**src/rtl/dpram_port_arbiter_pkg.sv**
```systemverilog
// dpram_port_arbiter_pkg: shared state encoding, RAM geometry and burst helper
// for the two-requester block-RAM port arbiter.
package dpram_port_arbiter_pkg;

  localparam int RAM_DEPTH     = 1024;
  localparam int RAM_ADDR_W    = $clog2(RAM_DEPTH);
  localparam int RAM_DATA_W    = 16;
  localparam int MAX_BURST_DEF = 4;
  localparam int BURST_CNT_W   = 4;

  // State records which requester won the previous cycle.
  typedef enum logic [1:0] {
    IDLE = 2'd0,
    OWN0 = 2'd1,
    OWN1 = 2'd2
  } arb_state_e;

  // Saturating increment used by the locked-burst counter.
  function automatic logic [BURST_CNT_W-1:0] burst_sat_inc(
    input logic [BURST_CNT_W-1:0] cnt,
    input logic [BURST_CNT_W-1:0] cap
  );
    logic [BURST_CNT_W-1:0] nxt;
    if (cnt >= cap) begin
      nxt = cap;
    end else begin
      nxt = cnt + BURST_CNT_W'(1);
    end
    return nxt;
  endfunction

endpackage

```
**src/rtl/dpram_arb_rr_pick.sv**
```systemverilog
// dpram_arb_rr_pick: combinational winner selection for the port arbiter.
// Round-robin between two requesters, with a locked owner allowed to keep
// the port while its burst count is below the cap.
module dpram_arb_rr_pick
  import dpram_port_arbiter_pkg::*;
#(
  parameter int MAX_BURST = MAX_BURST_DEF
) (
  input  logic                   req0,
  input  logic                   req1,
  input  logic                   lock0,
  input  logic                   lock1,
  input  arb_state_e             state,
  input  logic [BURST_CNT_W-1:0] burst_cnt,
  input  logic                   last_gnt,
  output logic                   pick0,
  output logic                   pick1
);

  localparam logic [BURST_CNT_W-1:0] BURST_CAP = BURST_CNT_W'(MAX_BURST);

  logic hold0_s;
  logic hold1_s;

  // Decide whether the current owner may keep the port, then pick the winner.
  always_comb begin
    hold0_s = 1'b0;
    hold1_s = 1'b0;
    pick0   = 1'b0;
    pick1   = 1'b0;
    case (state)
      OWN0:    hold0_s = lock0 && (burst_cnt < BURST_CAP);
      OWN1:    hold1_s = lock1 && (burst_cnt < BURST_CAP);
      IDLE:    begin
        hold0_s = 1'b0;
        hold1_s = 1'b0;
      end
      default: begin
        hold0_s = 1'b0;
        hold1_s = 1'b0;
      end
    endcase
    case ({req0, req1})
      2'b10: pick0 = 1'b1;
      2'b01: pick1 = 1'b1;
      2'b11: begin
        if (hold0_s) begin
          pick0 = 1'b1;
        end else if (hold1_s) begin
          pick1 = 1'b1;
        end else if (last_gnt) begin
          pick0 = 1'b1;
        end else begin
          pick1 = 1'b1;
        end
      end
      default: begin
        pick0 = 1'b0;
        pick1 = 1'b0;
      end
    endcase
  end

endmodule

```
**src/rtl/dpram_port_arbiter.sv**
```systemverilog
// dpram_port_arbiter: shares one port of the 1,024 x 16 dual-port block RAM
// between two requesters. Grants are combinational, read data returns one
// cycle after the grant alongside the RAM's registered output.
// Optional build macro DPRAM_ARB_STATS_EN adds wrapping grant/conflict counters.
module dpram_port_arbiter
  import dpram_port_arbiter_pkg::*;
#(
  parameter int ADDR_W    = RAM_ADDR_W,
  parameter int DATA_W    = RAM_DATA_W,
  parameter int MAX_BURST = MAX_BURST_DEF
) (
  input  logic              clk,
  input  logic              rst_n,
  input  logic              req0,
  input  logic              req1,
  input  logic              we0,
  input  logic              we1,
  input  logic              lock0,
  input  logic              lock1,
  input  logic [ADDR_W-1:0] addr0,
  input  logic [ADDR_W-1:0] addr1,
  input  logic [DATA_W-1:0] wdata0,
  input  logic [DATA_W-1:0] wdata1,
  output logic              gnt0,
  output logic              gnt1,
  output logic              rvalid0,
  output logic              rvalid1,
  output logic [DATA_W-1:0] rdata0,
  output logic [DATA_W-1:0] rdata1,
  output logic              ram_en,
  output logic [ADDR_W-1:0] ram_addr,
  output logic [DATA_W-1:0] ram_wdata,
  input  logic [DATA_W-1:0] ram_rdata
`ifdef DPRAM_ARB_STATS_EN
  ,
  output logic [15:0]       gnt_cnt0,
  output logic [15:0]       gnt_cnt1,
  output logic [15:0]       conflict_cnt
`endif
);

  arb_state_e             state_r;
  logic                   last_gnt_r;
  logic [BURST_CNT_W-1:0] burst_cnt_r;
  logic                   rvalid0_r;
  logic                   rvalid1_r;

  logic req0_s;
  logic req1_s;
  logic pick0_s;
  logic pick1_s;
  logic same_owner_s;
  logic win_lock_s;

  localparam logic [BURST_CNT_W-1:0] BURST_CAP = BURST_CNT_W'(MAX_BURST);

  // Requests are ignored while reset is held so nothing is granted or written.
  assign req0_s = req0 & rst_n;
  assign req1_s = req1 & rst_n;

  dpram_arb_rr_pick #(
    .MAX_BURST (MAX_BURST)
  ) u_pick (
    .req0      (req0_s),
    .req1      (req1_s),
    .lock0     (lock0),
    .lock1     (lock1),
    .state     (state_r),
    .burst_cnt (burst_cnt_r),
    .last_gnt  (last_gnt_r),
    .pick0     (pick0_s),
    .pick1     (pick1_s)
  );

  assign gnt0    = pick0_s;
  assign gnt1    = pick1_s;
  assign rvalid0 = rvalid0_r;
  assign rvalid1 = rvalid1_r;
  assign rdata0  = ram_rdata;
  assign rdata1  = ram_rdata;

  // Steer the winner's address, data and write strobe onto the RAM port.
  always_comb begin
    ram_en    = 1'b0;
    ram_addr  = {ADDR_W{1'b0}};
    ram_wdata = {DATA_W{1'b0}};
    if (pick0_s) begin
      ram_en    = we0;
      ram_addr  = addr0;
      ram_wdata = wdata0;
    end else if (pick1_s) begin
      ram_en    = we1;
      ram_addr  = addr1;
      ram_wdata = wdata1;
    end else begin
      ram_en    = 1'b0;
      ram_addr  = {ADDR_W{1'b0}};
      ram_wdata = {DATA_W{1'b0}};
    end
  end

  // A burst continues only when the same requester wins again with lock held.
  always_comb begin
    same_owner_s = 1'b0;
    win_lock_s   = 1'b0;
    if (pick0_s) begin
      same_owner_s = (state_r == OWN0);
      win_lock_s   = lock0;
    end else if (pick1_s) begin
      same_owner_s = (state_r == OWN1);
      win_lock_s   = lock1;
    end else begin
      same_owner_s = 1'b0;
      win_lock_s   = 1'b0;
    end
  end

  // Owner FSM, round-robin history, burst counter and read-valid pipeline.
  always_ff @(posedge clk or negedge rst_n) begin
    if (!rst_n) begin
      state_r     <= IDLE;
      last_gnt_r  <= 1'b1;
      burst_cnt_r <= {BURST_CNT_W{1'b0}};
      rvalid0_r   <= 1'b0;
      rvalid1_r   <= 1'b0;
    end else begin
      rvalid0_r <= pick0_s & ~we0;
      rvalid1_r <= pick1_s & ~we1;
      if (pick0_s || pick1_s) begin
        state_r    <= pick0_s ? OWN0 : OWN1;
        last_gnt_r <= pick1_s;
        if (same_owner_s && win_lock_s) begin
          burst_cnt_r <= burst_sat_inc(burst_cnt_r, BURST_CAP);
        end else begin
          burst_cnt_r <= BURST_CNT_W'(1);
        end
      end else begin
        state_r     <= IDLE;
        last_gnt_r  <= last_gnt_r;
        burst_cnt_r <= {BURST_CNT_W{1'b0}};
      end
    end
  end

`ifdef DPRAM_ARB_STATS_EN
  logic [15:0] gnt_cnt0_r;
  logic [15:0] gnt_cnt1_r;
  logic [15:0] conflict_cnt_r;

  // Wrapping counts of grants per requester and of contended cycles.
  always_ff @(posedge clk or negedge rst_n) begin
    if (!rst_n) begin
      gnt_cnt0_r     <= 16'd0;
      gnt_cnt1_r     <= 16'd0;
      conflict_cnt_r <= 16'd0;
    end else begin
      if (pick0_s) begin
        gnt_cnt0_r <= gnt_cnt0_r + 16'd1;
      end else begin
        gnt_cnt0_r <= gnt_cnt0_r;
      end
      if (pick1_s) begin
        gnt_cnt1_r <= gnt_cnt1_r + 16'd1;
      end else begin
        gnt_cnt1_r <= gnt_cnt1_r;
      end
      if (req0_s && req1_s) begin
        conflict_cnt_r <= conflict_cnt_r + 16'd1;
      end else begin
        conflict_cnt_r <= conflict_cnt_r;
      end
    end
  end

  assign gnt_cnt0     = gnt_cnt0_r;
  assign gnt_cnt1     = gnt_cnt1_r;
  assign conflict_cnt = conflict_cnt_r;
`endif

endmodule

```
**config.mk**
```make
export PLATFORM = ihp-sg13g2
export DESIGN_NAME = dpram_port_arbiter
export DESIGN_NICKNAME = d
export VERILOG_FILES = /design/src/rtl/dpram_port_arbiter_pkg.sv /design/src/rtl/dpram_arb_rr_pick.sv /design/src/rtl/dpram_port_arbiter.sv
export SDC_FILE = /design/constraint.sdc
export NUM_CORES = 1
export LEC_CHECK = 0
export ABC_AREA = 1
export BUFFER_PORTS_ARGS = -buffer_cell sg13g2_buf_4
export CAP_MARGIN = 20
export CORE_MARGIN = 24
export CORE_UTILIZATION = 35
export DETAILED_ROUTE_END_ITERATION = 10
export GPL_TIMING_DRIVEN = 0
export PLACE_DENSITY = 0.93
export SLEW_MARGIN = 30
export SYNTH_ARGS = -nofsm -noshare
export SYNTH_HDL_FRONTEND = slang
export SYNTH_SLANG_ARGS = --single-unit
export TNS_END_PERCENT = 1
```
**constraint.sdc**
```tcl
create_clock -name clk -period 1.1 [get_ports clk]
set_input_delay 0.055 -clock clk [delete_from_list [all_inputs] [get_ports clk]]
set_output_delay 0.055 -clock clk [all_outputs]
set_load 0.01 [all_outputs]
```
==> metrics.cfg <==
[clock_network]
clockBufferDepth=2
cts_inserted_buffers=3
cts.sinks=8
clkSlewWorstSetupHoldPaths_ns=0.04
clk_latency_ns=0.17
cts_tree=done
cts_root_buf=buf_4
htreeDepth=1
ctsHoldBuffers=0

[placed_design]
placed_area_sq_um=3530
io_buffers=122
dp_hpwl_mm=7.41
place_congestion=0.602
dp.cells=297

[layout]
antenna_cells=0
final_area_sq_um=4120
fin_util_pct=92.2
drive_gt1_share_pct=50.1
syn2layout_area_growth_pct=142
final_nets=413
instances_no_fill=335

[global_routing]
grt_max_degree=9
grt_pass1_vias=1717
grt-ovfl-total=0
grt_usage_pct=9.96
grt_pass1_wl_mm=14.3
antenna_found_initial=0

[worst_setup_path]
crit_path_end_kind=flop
path_common_cell=nand2_2
worstPathMaxFanout=3
worstPathArrival_ns=1.47
max_stage_delay_ns=0.20
path_class=flop to flop
startpoint_type=flop
worst_path_max_delay_cell=dfrbpq_2
worstPathRequired_ns=1.15
crit_chain=inv_2 -> nor2_2 -> buf_2 -> nand2_2 -> nand2_2 -> nand2_2 -> buf_1 -> buf_1 -> buf_1 -> buf_1 -> buf_2 -> nand2_2 -> nand3_1 -> nand2_2 -> nand2_2 -> nor2b_1 -> nor2b_1

[timing]
fanout_violations=0
setup_violations=32
max_slew_margin_pct=90.3
skew_ns=0.00289
finalMaxSlewViolations=0
max_clock_freq_ghz=0.705
hold_viol_final=0
period_share_pct=129
rsz0062_at_grt=true
worst_slew_pin_slew_ns=0.243
hold_ws_ns=0.0189
fin_crit_ns=1.42
worst_slack_ns=-0.319

[route]
ant_nets=0
routedWlPerCell_microns=32.7
vias=1765
drt_first_iter_violations=140
via_per_inst=5.27
drt_wl_total_mm=10.9
drcViolationCount=0
firstDrtPassIters=4

[floorplan]
initial_core_util_pct=38.1
die_area_sq_um=13900
die_h_microns=118
tap-cell-count=0
die_w_microns=118
rows=17
core_area_sq_um=4470
boundaryPins=139

[run]
maxCapViolCount=0

[yosys]
syn-cell-area_sq_um=1710
synth.avg_cell_area_sq_um=10.2
synthDistinctLibCells=17
synth_cells=167
yosysSeqAreaShare_pct=23.0
ys_ff_latch=8
syn-num-nets=243
yosysWarnings=1

[run_status]
status=finished, violations left
violations=negative setup slack

[power]
power_density_nw_per_um2=299
p_leak_uw=0.0851
ir_drop_uv=2720

[hold_path]
hold_class=input port to flop

==> logic make-up after synthesis <==
group / share of synthesized area (%)
buffers and inverters: 33.0
and+or+nand+nor: 27.8
AOI/OAI and AO/OA: 16.3
DFF: 23.0
==> routing by layer <==
metal	track usage, %	routed length (microns)	vias up
Metal4	0.940	992	0
Metal5	0	0	-
Metal1	-	-	809
Metal3	14.5	4510	137
Metal2	25.9	5440	819
==> registers in the layout (all words and copies together), names as in the netlist <==
name and flops:
burst_cnt_r 3, state_r 2, last_gnt_r 1, rvalid0 1
rvalid1 1
==> area by class of cell <==
type / count / area, sq um
repair buffers: 165 / 2300
multi-input cells: 85 / 780
plain buffers: 38 / 396
clock buffers: 3 / 43.5
inverters: 36 / 205
fillers: 114 / 348
flip-flops and latches: 8 / 396
==> final timing paths <==
| check | start | end | slack, ns | cells after the start |
|---|---|---|---|---|
| worst min-delay path | we1 | rvalid1 | 0.02 | 2 |
| worst max register to register | state_r[1] | burst_cnt_r[0] | -0.32 | 17 |
| worst max-delay path | state_r[1] | burst_cnt_r[0] | -0.32 | 17 |
| worst min register to register | last_gnt_r | last_gnt_r | 0.39 | 2 |
| min in group asynchronous | rst_n | rvalid1 | 0.06 | 1 |
| max in group asynchronous | rst_n | burst_cnt_r[2] | 0.73 | 2 |
==> worst max-delay path: cells and delay by family (launching register included) <==
kind          cells  cell delay, ns
simple gates     10            0.63
buf+inv           7            0.48
flops             1            0.20
==> stage by stage <==
step,setup slack (ns),TNS (ns),power [uW]
after CTS,-0.183,-4.64,1170
after detailed placement,-0.396,-5.75,913
final,-0.319,-8.59,1230
after global placement,0.106,0,893
after global routing,-0.425,-11.45,1280
after floorplan,0.250,0,588
==> cells in the final DEF, fill, tap and decap left out, drive strengths merged <==
cell	netlist	layout
buf	38	206
nand2	38	38
inv	36	36
o21ai	28	28
dfrbpq	8	8
nand3	6	6
nor2	6	6
nor2b	3	3
a21oi	2	2
nor3	1	1
nand2b	1	1
==> where the power goes <==
part	internal (uW)	total (uW)	switching, uW
clock	100	176	76.3
combinational	384	638	254
sequential	411	418	6.54
total	895	1230	337
==> repair_timing <==
item,CTS,global route
pin swaps,12,11
gates resized for setup,31,10
setup endpoints to repair,30,32
setup buffers,33,5
==> synth_stat cells (all sizes together) <==
cell type	instances	area [sq um]
inv	36	198
nand2b	1	9.07
o21ai	28	254
nor2b	3	27.2
nand2	38	323
buf	38	365
nor2	6	50.8
nand3	6	54.4
nor3	1	9.07
dfrbpq	8	392
a21oi	2	23.6
Note: power is estimated with default switching activity, not from simulation.
